[config.mk]
export PLATFORM = asap7
export DESIGN_NAME = la_ioring_ctrl
export DESIGN_NICKNAME = d
export VERILOG_FILES = /design/src/rtl/la_ioring_ctrl.sv
export SDC_FILE = /design/constraint.sdc
export NUM_CORES = 1
export LEC_CHECK = 0
export BUFFER_PORTS_ARGS = -buffer_cell BUFx2_ASAP7_75t_R
export CELL_PAD_IN_SITES_DETAIL_PLACEMENT = 2
export CELL_PAD_IN_SITES_GLOBAL_PLACEMENT = 2
export CORE_MARGIN = 1
export CORE_UTILIZATION = 36
export CORNER = TC
export CTS_CLUSTER_DIAMETER = 25
export DETAILED_ROUTE_END_ITERATION = 8
export HOLD_SLACK_MARGIN = 12.0
export PLACE_DENSITY = 0.87
export SLEW_MARGIN = 10
export SYNTH_ARGS = -nofsm -noshare
export SYNTH_HDL_FRONTEND = slang
export SYNTH_SLANG_ARGS = --single-unit
[constraint.sdc]
# times in ps, capacitances in fF
create_clock -name clk -period 380 [get_ports clk]
set_input_delay 76 -clock clk [delete_from_list [all_inputs] [get_ports clk]]
set_output_delay 76 -clock clk [all_outputs]
set_load 2 [all_outputs]
[src/rtl/la_ioring_ctrl.sv]
// la_ioring_ctrl: serialises {addr,data} config frames onto an io ring with shift/latch strobes.
module la_ioring_ctrl #(
  parameter           PROP   = "DEFAULT",
  parameter int       RINGW  = 8,
  parameter int       NPADS  = 16,
  parameter int       CFGW   = 8,
  parameter int       SETTLE = 4,
  localparam int      ADDRW  = $clog2(NPADS),
  localparam int      FRAMEW = ADDRW + CFGW
) (
  input  logic             clk,
  input  logic             reset,
  input  logic             req_valid,
  output logic             req_ready,
  input  logic [ADDRW-1:0] req_addr,
  input  logic [CFGW-1:0]  req_data,
  output logic             done,
  output logic             err,
  output logic             busy,
  output logic [RINGW-1:0] ring_out
);
  localparam int BW = $clog2(FRAMEW);
  localparam int CW = $clog2(SETTLE + 1);
  typedef enum logic [2:0] {S_IDLE, S_SHIFT, S_LATCH, S_SETTLE, S_DONE} state_t;
  state_t r_state, w_state;
  logic [FRAMEW-1:0] r_frame, w_frame;
  logic [BW-1:0] r_bit, w_bit;
  logic [CW-1:0] r_cnt, w_cnt;
  logic [2:0] r_ring, w_ring;
  logic r_phase, w_phase, r_done, r_err, r_busy, w_err, w_ok;
  always_comb begin
    w_state = r_state;
    w_frame = r_frame;
    w_bit = r_bit;
    w_phase = r_phase;
    w_cnt = r_cnt;
    w_err = 1'b0;
    w_ok = {1'b0, req_addr} < (ADDRW+1)'(NPADS);
    case (r_state)
      S_IDLE: if (req_valid) begin
        w_err = !w_ok;
        if (w_ok) begin
          w_state = S_SHIFT;
          w_frame = {req_addr, req_data};
          w_bit = '0;
          w_phase = 1'b0;
        end
      end
      S_SHIFT: begin
        w_phase = !r_phase;
        if (r_phase) begin
          w_bit = r_bit + 1'b1;
          if (r_bit == BW'(FRAMEW-1)) w_state = S_LATCH;
        end
      end
      S_LATCH: begin
        w_state = S_SETTLE;
        w_cnt = CW'(SETTLE);
      end
      S_SETTLE: begin
        w_cnt = r_cnt - 1'b1;
        if (r_cnt == CW'(1)) w_state = S_DONE;
      end
      default: w_state = S_IDLE;
    endcase
    // ring bits are computed from next-state values so the flops below present them in that state's cycle
    w_ring = {w_state == S_LATCH, w_state == S_SHIFT && w_phase,
              w_state == S_SHIFT && w_frame[BW'(FRAMEW-1) - w_bit]};
  end
  always_ff @(posedge clk) begin
    if (reset) begin
      r_state <= S_IDLE;
      r_frame <= '0;
      r_bit <= '0;
      r_phase <= 1'b0;
      r_cnt <= '0;
      r_ring <= '0;
      r_done <= 1'b0;
      r_err <= 1'b0;
      r_busy <= 1'b0;
    end else begin
      r_state <= w_state;
      r_frame <= w_frame;
      r_bit <= w_bit;
      r_phase <= w_phase;
      r_cnt <= w_cnt;
      r_ring <= w_ring;
      r_done <= w_state == S_DONE;
      r_err <= w_err;
      r_busy <= w_state != S_IDLE;
    end
  end
  assign req_ready = r_state == S_IDLE && !reset;
  assign ring_out = RINGW'(r_ring);
  assign done = r_done;
  assign err = r_err;
  assign busy = r_busy;
endmodule

==> summary.md, run 1 <==
| Metric | Value |
|---|---|
| Status | `finished clean` |
| Dominant cell type by area after synthesis | `DFFHQNx1` |
| DIE AREA | `91.8 µm²` |
| Htree depth | `1` |
| First-pass GRT wire length | `674 µm` |
| Critical Path End Type | `flop` |
| Primary FF master, synth | `DFFHQNx1` |
| Mean post-synth cell area | `0.125 µm²` |
| # DRC | `0` |
| Routed Antenna Nets | `0` |
| Core ar. | `54.7 µm²` |
| Routability cong. | `0.499` |
| Worst endpoint data arrival time | `381 ps` |
| Num CTS Buffers | `3` |
| Number of global-route vias before repair | `1493` |
| Critical path launch point type | `flop` |
| Final Non-Filler Cells | `235` |
| Least-Margin Pin Slew | `109 ps` |
| Final wirelength | `401 µm` |
| Final Setup Violations | `0` |
| IO Port Bufs | `20` |
| Clk_skew | `7.18 ps` |
| IO Pins | `27` |
| Die W | `9.58 µm` |
| Total GRT Usage | `0.0577` |
| CP max-delay cell | `DFFHQNx1` |
| Ys async rst share | `0` |
| Avg WL per Cell | `1.71 µm` |
| Post-CTS Resized | `0` |
| Cell count after synthesis | `166` |
| Cell Chain, Critical Path | `AND4x1 -> BUFx6f -> NOR2x2 -> NAND2x1 -> OA21x2 -> AND2x2 -> AO221x1 -> AND3x2` |
| DR iter-0 viols | `44` |
| Dpl cells | `231` |
| Synth Cell Area | `20.7 µm²` |
| Row Count | `27` |
| Slew HR | `0.660` |
| Tmin final | `338 ps` |
| CP max stage delay | `101 ps` |
| Vias | `1357` |
| Vias per cell | `5.77` |
| Post-synth cell types | `30` |
| Flip-flop and latch count after synthesis | `27` |
| Area grow syn2layout | `10.6%` |
| CP Max Fanout | `26` |
| Yosys top cell area share | `0.380` |
| RR Startpoint | `r_state[0]$_SDFF_PP0_` |
| Total power | `161 µW` |
| Most frequent cell after synthesis | `DFFHQNx1` |
| Yosys Warn Count | `1` |
| Largest net degree at the start of global routing | `27` |
| Root Buffer | `BUFx2` |
| Crit-path leading delay family | `simple AND/OR/NAND/NOR gates` |
| Congestion Overflow GR | `0` |
| Register area share after synthesis | `0.380` |
| Nets | `197` |
| Sum Neg Setup Slack | `0 ps` |
| RSZ-0062 raised after global routing | `no` |
| Buf+Inv Stages, Crit Path | `1` |
| Reported max-cap violation count | `0` |
| Chip height | `9.58 µm` |
| Hold path start | `reset` |
| CTS clk-pin slew, worst paths | `49 ps` |
| Postcts setup bufs | `0` |
| Reg2reg setup slack | `42 ps` |
| Max Clk Rate | `2960 MHz` |
| PD cells | `7010 nW/µm²` |
| Fraction of final layout cells sized beyond drive strength 1 | `0.365` |
| Clock sink total | `27` |
| Peak VDD IR | `1.57 mV` |
| N_diodes | `0` |
| Detailed placement HPWL | `307 µm` |
| Post-CTS Hold Fix Bufs | `0` |
| Synth cell count leaders | `DFFHQNx1 (27), AO21x1 (20), NOR2x1 (20)` |
| Worst path required time | `423 ps` |
| Crit path kind | `reg -> reg` |
| CTS tree | `done` |
| TritonRoute pass-1 iters | `2` |
| HP Class | `in -> reg` |
| Initial Utilization | `0.378` |
| Fin crit share | `0.891` |
| Hold Vio Cnt, Final | `0` |
| Pins over their slew limit | `0` |
| Clock network latency to the later pin of the worst-skew pair | `53 ps` |
| Leak | `0.0201 µW` |
| Crit path launch | `r_state[0]$_SDFF_PP0_` |
| Worst-case clock buffer depth | `2` |
| Ranking of synthesized cells by area | `DFFHQNx1 (38%), AO21x1 (8.5%), NOR2x1 (8.5%)` |
==> state kept, by name, summed over array words and instances, names as in the netlist <==
| register | cells |
|---|---|
| r_state | 3 |
| r_frame | 12 |
| busy | 1 |
| r_ring | 3 |
| r_cnt | 3 |
| r_phase | 1 |
| r_bit | 4 |
==> per-layer routing <==
layer / vias to the layer above / wire length (µm) / global-route usage
M1: 571 / - / -
M2: 717 / 162 / 0.118
M3: 52 / 201 / 0.128
M4: 17 / 20 / 0.0173
M5: 0 / 15 / 0.0143
M6: 0 / 0 / 0
M7: - / 0 / 0
==> cells by family (layout without fill, tap and decap cells) <==
family          after synthesis  in the layout  share of synthesized area
buf+inv                      29             39                      0.111
other cells                   1              6                    0.00211
flops                        27             27                      0.380
compound gates               41             41                      0.201
simple gates                 68             68                      0.306
==> cell type report <==
type | instances | area (µm²)
fill | 350 | 31.8
multi-input combinational | 109 | 10.5
sequential | 27 | 7.87
timing repair buffer | 21 | 1.60
tap | 54 | 1.57
inverter | 14 | 0.671
clock buffer | 4 | 0.423
tie | 6 | 0.262
==> placed cells by master, fill, tap and decap left out, drive strengths merged, types with 2 or more instances in the layout <==
cell type and n:
AND2 18, AND3 6, AND4 3, AO21 20
AO221 2, BUF 25, DFFHQN 27, INV 14
NAND2 10, NOR2 21, OA21 11, OA211 4
OR3 3, OR4 2, OR5 2, TIELO 6
==> through the flow <==
step	hold slack (ps)	area, µm²	setup WS [ps]	util
floorplan	66.9	20.9	76.5	-
global placement	68.6	22.5	50.2	0.411
detailed placement	70.4	22.5	42.9	0.411
CTS	46.0	22.9	40.9	0.419
global route	45.7	22.9	28.1	0.419
finish	45.2	22.9	41.6	0.419
==> path summary, 6_finish.rpt <==
check	cells past startpoint	endpoint
worst max-delay path	8	r_ring[0]$_SDFF_PP0_
worst min-delay path	2	r_frame[11]$_SDFF_PP0_
worst max register to register	8	r_ring[0]$_SDFF_PP0_
worst min register to register	2	r_frame[11]$_SDFF_PP0_
==> power by group <==
part	switching (µW)	total [µW]	internal, µW
Sequential	2.80	90.1	87.3
Clock	25.9	45.2	19.2
Combinational	12.5	25.4	12.9
Note: power is estimated with default switching activity, not from simulation.
==> inputs of run 2 (changes only) <==
--- a/config.mk
+++ b/config.mk
@@ -5,6 +5,7 @@
 export SDC_FILE = /design/constraint.sdc
 export NUM_CORES = 1
 export LEC_CHECK = 0
+export ABC_AREA = 1
 export BUFFER_PORTS_ARGS = -buffer_cell BUFx2_ASAP7_75t_R
 export CELL_PAD_IN_SITES_DETAIL_PLACEMENT = 2
 export CELL_PAD_IN_SITES_GLOBAL_PLACEMENT = 2
@@ -14,7 +15,7 @@
 export CTS_CLUSTER_DIAMETER = 25
 export DETAILED_ROUTE_END_ITERATION = 8
 export HOLD_SLACK_MARGIN = 12.0
-export PLACE_DENSITY = 0.87
+export PLACE_DENSITY = 0.86
 export SLEW_MARGIN = 10
 export SYNTH_ARGS = -nofsm -noshare
 export SYNTH_HDL_FRONTEND = slang
==> run 2 against run 1 <==
Net effect: utilization is 0.41 points lower; flip-flop and latch count did not move; register-to-register slack improved by 38 ps; worst hold slack worse by 3.9 ps; synthesized cell count rose by 9.0%; wire length fell by 5.7%; sequential power is 0.9% higher; sequential share of layout area fell by 3.6 points; total power decreased by 0.25%; global-route usage decreased by 0.55 points; die area rose by 7.3%; cell area is 12% higher; critical path type unchanged; critical endpoint unchanged; largest cell class unchanged; largest power group unchanged; highest routed layer unchanged.
==> summary.md, run 2 <==
| Metric | Value |
|---|---|
| Number of global-route vias before repair | `1583 (+6.0%)` |
| Primary FF master, synth | `DFFHQNx1` |
| IO Port Bufs | `20 (unchanged)` |
| Post-CTS Resized | `0 (unchanged)` |
| Congestion Overflow GR | `0 (unchanged)` |
| Routability cong. | `0.487 (-2.4%)` |
| Slew HR | `0.716 (+0.0562)` |
| Core ar. | `61.7 µm² (+13%)` |
| # DRC | `0 (unchanged)` |
| Area used by multi-input combinational logic | `12.7 µm² (+21%)` |
| Fraction of final layout cells sized beyond drive strength 1 | `0.269 (-0.0960)` |
| Worst endpoint data arrival time | `342 ps (-40 ps)` |
| CTS tree | `done` |
| Fin crit share | `0.790 (-0.100)` |
| Most frequent cell after synthesis | `DFFHQNx1` |
| DIE AREA | `98.6 µm² (+7.3%)` |
| First-pass GRT wire length | `661 µm (-1.9%)` |
| Total power | `160 µW (-0.25%)` |
| Hold path depth | `3 (+1)` |
| Worst-case clock buffer depth | `2 (unchanged)` |
| Dominant cell type by area after synthesis | `DFFHQNx1` |
| Biggest register | `r_frame` |
| IO Pins | `27 (unchanged)` |
| CP Max Fanout | `9 (-65%)` |
| Cell count after synthesis | `181 (+9.0%)` |
| Nets | `217 (+10%)` |
| Row Count | `29 (+7.4%)` |
| Vias | `1395 (+2.8%)` |
| Tmin final | `300 ps (-38.0 ps)` |
| Yosys Warn Count | `1 (unchanged)` |
| Initial Utilization | `0.367 (-0.0118)` |
| RSZ-0062 raised after global routing | `no` |
| Ys async rst share | `0 (unchanged)` |
| Commonest cells after routing, fill and taps aside | `DFFHQNx1 (27), BUFx2 (24), NAND2x1 (21)` |
| Clock network latency to the later pin of the worst-skew pair | `53 ps (about the same)` |
| Detailed placement HPWL | `310 µm (+0.81%)` |
| Register area share after synthesis | `0.348 (-0.0323)` |
| Fill count | `409 (+17%)` |
| TritonRoute pass-1 iters | `3 (+1)` |
| Largest net degree at the start of global routing | `16 (-41%)` |
| Routed wl M3 | `183 µm (-9.0%)` |
| Status | `finished clean` |
| Synth cell count leaders | `DFFHQNx1 (27), NAND2x1 (21), AOI21x1 (19)` |
| Htree depth | `1 (unchanged)` |
| Mean post-synth cell area | `0.125 µm² (+0.24%)` |
| Commonest non-fill, non-tap cell in the layout | `DFFHQNx1` |
| Synth Cell Area | `22.6 µm² (+9.3%)` |
| N_diodes | `0 (unchanged)` |
| HP Class | `in -> reg` |
| Pins over their slew limit | `0 (unchanged)` |
| Least-Margin Pin Slew | `90.9 ps (-18.0 ps)` |
| Critical Path End Type | `flop` |
| PD cells | `6260 nW/µm² (-11%)` |
| Max Clk Rate | `3330 MHz (+13%)` |
| Ranking of synthesized cells by area | `DFFHQNx1 (35%), AOI21x1 (9.8%), NAND2x1 (8.1%)` |
| Sum Neg Setup Slack | `0 ps (unchanged)` |
| Postcts setup bufs | `0 (unchanged)` |
| FF-to-FF path depth | `9 (+1)` |
| Leak | `0.0207 µW (+3.4%)` |
| Largest regs | `r_frame x12, r_bit x4` |
| Vias per cell | `5.39 (-6.7%)` |
| Num CTS Buffers | `3 (unchanged)` |
| DR iter-0 viols | `19 (-57%)` |
| Total GRT Usage | `0.0522 (-0.00546)` |
| Chip height | `9.93 µm (+3.6%)` |
| Final wirelength | `378 µm (-5.7%)` |
| M2 wire length | `160 µm (-1.2%)` |
| Avg WL per Cell | `1.46 µm (-14%)` |
| Critical path launch point type | `flop` |
| Post-synth cell types | `27 (-10%)` |
| Routed Antenna Nets | `0 (unchanged)` |
| Post-CTS Hold Fix Bufs | `0 (unchanged)` |
| Clk_skew | `5.83 ps (-1.35 ps)` |
| Hold Vio Cnt, Final | `0 (unchanged)` |
| Crit path kind | `reg -> reg` |
| Final Setup Violations | `0 (unchanged)` |
| Peak VDD IR | `1.40 mV (-11%)` |
| DR WL M4 | `14 µm (-30%)` |
| Reported max-cap violation count | `0 (unchanged)` |
| Number of flip-flops in the largest register | `12 (unchanged)` |
| Clock sink total | `27 (unchanged)` |
| Hold WS | `41.3 ps (-3.91 ps)` |
| CTS clk-pin slew, worst paths | `47 ps (-3 ps)` |
| Root Buffer | `BUFx2` |
| Sequential cell area | `7.87 µm² (unchanged)` |
| Flip-flop and latch count after synthesis | `27 (unchanged)` |
| Die W | `9.93 µm (+3.6%)` |
| Yosys top cell area share | `0.348 (-0.0323)` |
| Area grow syn2layout | `13.1%` |
| Worst path required time | `421 ps (-2 ps)` |
-- run 2: per-stage QoR --
step	setup slack [ps]	std cells	area [µm²]	util
global placement	76.4	255	25.3	0.410
detailed placement	72.4	255	25.3	0.410
floorplan	109	186	22.8	-
CTS	78.8	259	25.6	0.415
finish	79.6	259	25.6	0.415
global route	65.1	259	25.6	0.415
-- run 2: cell type report --
| cell class | count | share of cell area |
|---|---|---|
| clock buffers | 4 | 0.0114 |
| inverters | 23 | 0.0450 |
| flip-flops and latches | 27 | 0.308 |
| well taps | 58 | 0.0661 |
| repair buffers | 22 | 0.0638 |
| multi-input cells | 119 | 0.496 |
| tie cells | 6 | 0.0103 |
-- run 2: worst paths after layout --
kind	startpoint	end	slack, ps
setup / recovery	r_state[1]$_SDFF_PP0_	r_ring[0]$_SDFF_PP0_	80
hold / removal	req_data[6]	r_frame[6]$_SDFF_PP0_	41
setup reg to reg	r_state[1]$_SDFF_PP0_	r_ring[0]$_SDFF_PP0_	80
hold reg to reg	r_frame[6]$_SDFF_PP0_	r_frame[6]$_SDFF_PP0_	64
-- run 2: report_power, final --
group | leakage, µW | switching [µW] | internal [µW] | total (µW)
logic | 0.0145 | 21.1 | 12.4 | 33.5
registers | 0.00601 | 2.61 | 88.2 | 90.9
clock network | 0.000273 | 25.2 | 10.8 | 36.0
total | 0.0207 | 48.8 | 111 | 160
-- run 2: cells by family (layout without fill, tap and decap cells) --
logic type                after synthesis  in the layout  synth area share
and+or+nand+nor                        70             70             0.314
AOI/OAI and AO/OA                      46             46             0.225
buffers and inverters                  34             49            0.0896
DFF                                    27             27             0.348
xor gates and xnor gates                3              3            0.0213
other                                   1              6           0.00193
-- run 2: layer usage --
metal  global-route usage  up-vias  part of all wire
M6                      0        0                 0
M4                 0.0128       20             0.037
M2                  0.107      740              0.42
M5                 0.0272        0             0.053
M1                      -      604                 -
M3                  0.107       31              0.48
M7                      0        -                 0
-- run 2: critical path, stage by stage (launching register included) --
cell	delay (ps)
DFFHQNx1	80
NAND2x2	31
NOR2x2	30
NAND2x2	33
NAND2x1	16
AOI21x1	29
NOR2x1	22
NAND2x1	18
OAI21x1	15
NOR2x2	11
==> inputs of run 3 (changes only) <==
--- a/config.mk
+++ b/config.mk
@@ -5,7 +5,7 @@
 export SDC_FILE = /design/constraint.sdc
 export NUM_CORES = 1
 export LEC_CHECK = 0
-export ABC_AREA = 1
+export ABC_AREA = 0
 export BUFFER_PORTS_ARGS = -buffer_cell BUFx2_ASAP7_75t_R
 export CELL_PAD_IN_SITES_DETAIL_PLACEMENT = 2
 export CELL_PAD_IN_SITES_GLOBAL_PLACEMENT = 2
@@ -15,7 +15,7 @@
 export CTS_CLUSTER_DIAMETER = 25
 export DETAILED_ROUTE_END_ITERATION = 8
 export HOLD_SLACK_MARGIN = 12.0
-export PLACE_DENSITY = 0.86
+export PLACE_DENSITY = 0.87
 export SLEW_MARGIN = 10
 export SYNTH_ARGS = -nofsm -noshare
 export SYNTH_HDL_FRONTEND = slang
==> constraint.sdc (replaced) <==
# times in ps, capacitances in fF
create_clock -name clk -period 310 [get_ports clk]
set_input_delay 62 -clock clk [delete_from_list [all_inputs] [get_ports clk]]
set_output_delay 62 -clock clk [all_outputs]
set_load 2 [all_outputs]
==> run 3 against run 2 <==
Net effect: die area shrank 6.8%; cell count shrank 3.5%; combinational power grew 11%; cell area shrank 4.6%; worst hold slack lost 6.5 ps; wire length grew 19%; count of clock-buffer cells in the layout is the same; non-clock buffer count grew 14; largest power group unchanged; clock skew shrank 0.68 ps.
==> summary.md, run 3 (synthesis gave the netlist of run 1 again) <==
| Metric | Value |
|---|---|
| Status | `finished clean` |
| Worst endpoint data arrival time | `243 ps (-98 ps)` |
| FF-to-FF path depth | `7 (-2)` |
| Placed Area | `23.2 µm² (-8.1%)` |
| Crit path kind | `reg -> out` |
| CTS tree | `done` |
| Critical Path End Type | `output pin` |
| Total GRT Usage | `0.0600 (+0.00779)` |
| Largest regs | `r_frame x12, r_bit x4` |
| Hold path start | `reset` |
| CP Max Fanout | `5 (-4)` |
| Commonest cells after routing, fill and taps aside | `DFFHQNx1 (26), BUFx2 (24), NOR2x1 (19), AO21x1 (19), AND2x2 (18)` |
| Reg2reg setup slack | `6 ps (-73 ps)` |
| Hold WS | `34.8 ps (-6.46 ps)` |
| Tmin final | `305 ps` |
| Clock sink total | `27 (unchanged)` |
| DR WL M4 | `17 µm (+21%)` |
| Avg WL per Cell | `1.80 µm (+23%)` |
| Congestion Overflow GR | `0 (unchanged)` |
| Htree depth | `1 (unchanged)` |
| DR iter-0 viols | `14 (-5)` |
| PD cells | `7830 nW/µm² (+25%)` |
| RR Startpoint | `r_state[1]$_SDFF_PP0_` |
| Critical path launch point type | `flop` |
| Final Setup Violations | `0 (unchanged)` |
| Hold Vio Cnt, Final | `0 (unchanged)` |
| Fraction of final layout cells sized beyond drive strength 1 | `0.434 (+0.165)` |
| Number of global-route vias before repair | `1531 (-3.3%)` |
| IO Port Bufs | `20 (unchanged)` |
| Initial Utilization | `0.378 (+0.0118)` |
| Number of flip-flops in the largest register | `12 (unchanged)` |
| Area grow syn2layout | `17.9%` |
| Hold EP | `r_frame[11]$_SDFF_PP0_` |
| Least-Margin Pin Slew | `109 ps (+18.1 ps)` |
| Routability cong. | `0.512 (+5.3%)` |
| Routed Antenna Nets | `0 (unchanged)` |
| Fin crit share | `0.984` |
| Commonest non-fill, non-tap cell in the layout | `DFFHQNx1` |
| Biggest register | `r_frame` |
| Vias per cell | `5.75 (+6.8%)` |
| IO Pins | `27 (unchanged)` |
| Row Count | `27 (-6.9%)` |
| Num CTS Buffers | `3 (unchanged)` |
| HP Class | `in -> reg` |
| Max Clk Rate | `3280 MHz` |
| Clk_skew | `5.15 ps (-0.679 ps)` |
| Dpl cells | `239 (-6.3%)` |
| Reported max-cap violation count | `0 (unchanged)` |
| RSZ-0062 raised after global routing | `yes` |
| # DRC | `0 (unchanged)` |
| Chip height | `9.58 µm (-3.5%)` |
| Routed wl M3 | `248 µm (+36%)` |
| Die W | `9.58 µm (-3.5%)` |
| Slew HR | `0.659 (-0.0565)` |
| Peak VDD IR | `1.46 mV (+4.0%)` |
| DIE AREA | `91.8 µm² (-6.8%)` |
| Worst path required time | `248 ps (-173 ps)` |
| Worst reg2reg path endpoint | `r_ring[0]$_SDFF_PP0_` |
| Post-CTS Hold Fix Bufs | `0 (unchanged)` |
| Pins over their slew limit | `0 (unchanged)` |
| Largest net degree at the start of global routing | `18 (+2)` |
| Nets | `212 (-2.3%)` |
| Final Non-Filler Cells | `250 (-3.5%)` |
| Vias | `1438 (+3.1%)` |
| Leak | `0.0229 µW (+11%)` |
| Detailed placement HPWL | `342 µm (+10%)` |
| Clock network latency to the later pin of the worst-skew pair | `53 ps (about the same)` |
| Final wirelength | `450 µm (+19%)` |
| N_diodes | `0 (unchanged)` |
| TritonRoute pass-1 iters | `2 (-1)` |
| First-pass GRT wire length | `690 µm (+4.4%)` |
| Core ar. | `54.7 µm² (-11%)` |
| M2 wire length | `169 µm (+5.6%)` |
| Worst-case clock buffer depth | `2 (unchanged)` |
| Root Buffer | `BUFx2` |
| CTS clk-pin slew, worst paths | `46 ps (about the same)` |
| Total power | `191 µW (+19%)` |
| Hold path depth | `2 (-1)` |
| Final instance area | `24.4 µm² (-4.6%)` |
==> run 3: cell types whose count changed in the layout (fill, tap and decap cells not counted), sizes merged, moves of 4 or more <==
| cell | delta |
|---|---|
| AOI21 | -18 |
| NAND2 | -16 |
| BUF | +14 |
| OAI21 | -11 |
| OA21 | +10 |
| AND2 | +9 |
| INV | -9 |
| AO21 | +8 |
| OA211 | +4 |
==> run 3: cell type report <==
type / instances / area [µm²]
fillers: 384 / 30.3
inverters: 14 / 0.671
flip-flops and latches: 27 / 7.89
well taps: 54 / 1.57
multi-input cells: 109 / 10.6
clock buffers: 4 / 0.292
repair buffers: 36 / 3.09
tie cells: 6 / 0.262
==> run 3: repair_timing <==
item / 4_1_cts / 5_1_grt
setup endpoints to repair: 2 / 2
hold endpoints to repair: 0 / 0
gates resized for setup: 1 / 3
setup buffers: 1 / 6
pin swaps: 0 / 1
==> run 3: how the worst max path moves through the flow <==
| stage | to | startpoint | slack [ps] | depth (start not counted) |
|---|---|---|---|---|
| after global routing | req_ready | r_state[2]$_SDFF_PP0_ | -5 | 5 |
| after global placement | r_ring[0]$_SDFF_PP0_ | r_state[0]$_SDFF_PP0_ | 4 | 8 |
| after floorplan | r_ring[0]$_SDFF_PP0_ | r_state[2]$_SDFF_PP0_ | 7 | 8 |
| after CTS | r_ring[0]$_SDFF_PP0_ | r_state[0]$_SDFF_PP0_ | 3 | 8 |
| after detailed placement | r_ring[0]$_SDFF_PP0_ | r_state[0]$_SDFF_PP0_ | -4 | 8 |
| final | req_ready | r_state[2]$_SDFF_PP0_ | 5 | 5 |
==> run 3: layer usage <==
layer  global-route usage  vias up  part of all wire
M1                      -      601                 -
M5                 0.0143        0             0.033
M7                      0        -                 0
M4                 0.0141       18             0.038
M2                  0.109      782              0.38
M6                      0        0                 0
M3                  0.148       37              0.55
==> run 3: through the flow <==
| step | setup WS [ps] | utilization | TNS (ps) |
|---|---|---|---|
| CTS | 2.98 | 0.432 | 0 |
| global route | -5.08 | 0.446 | -5.23 |
| detailed placement | -4.30 | 0.425 | -4.30 |
| floorplan | 6.52 | - | 0 |
| finish | 4.94 | 0.446 | 0 |
| global placement | 4.34 | 0.425 | 0 |
==> run 3: worst max-delay path: stages (launching register included) <==
cell and delay (ps):
DFFHQNx1 75, NAND2x1 33, BUFx3 27, NOR2x2 11, AND2x2 23, BUFx2 21
==> run 3: report_power, final <==
| group | leakage (µW) | internal [µW] | switching, µW |
|---|---|---|---|
| clock | 0.000273 | 13.2 | 31.2 |
| sequential | 0.00605 | 107 | 2.41 |
| combinational | 0.0166 | 19.3 | 17.8 |
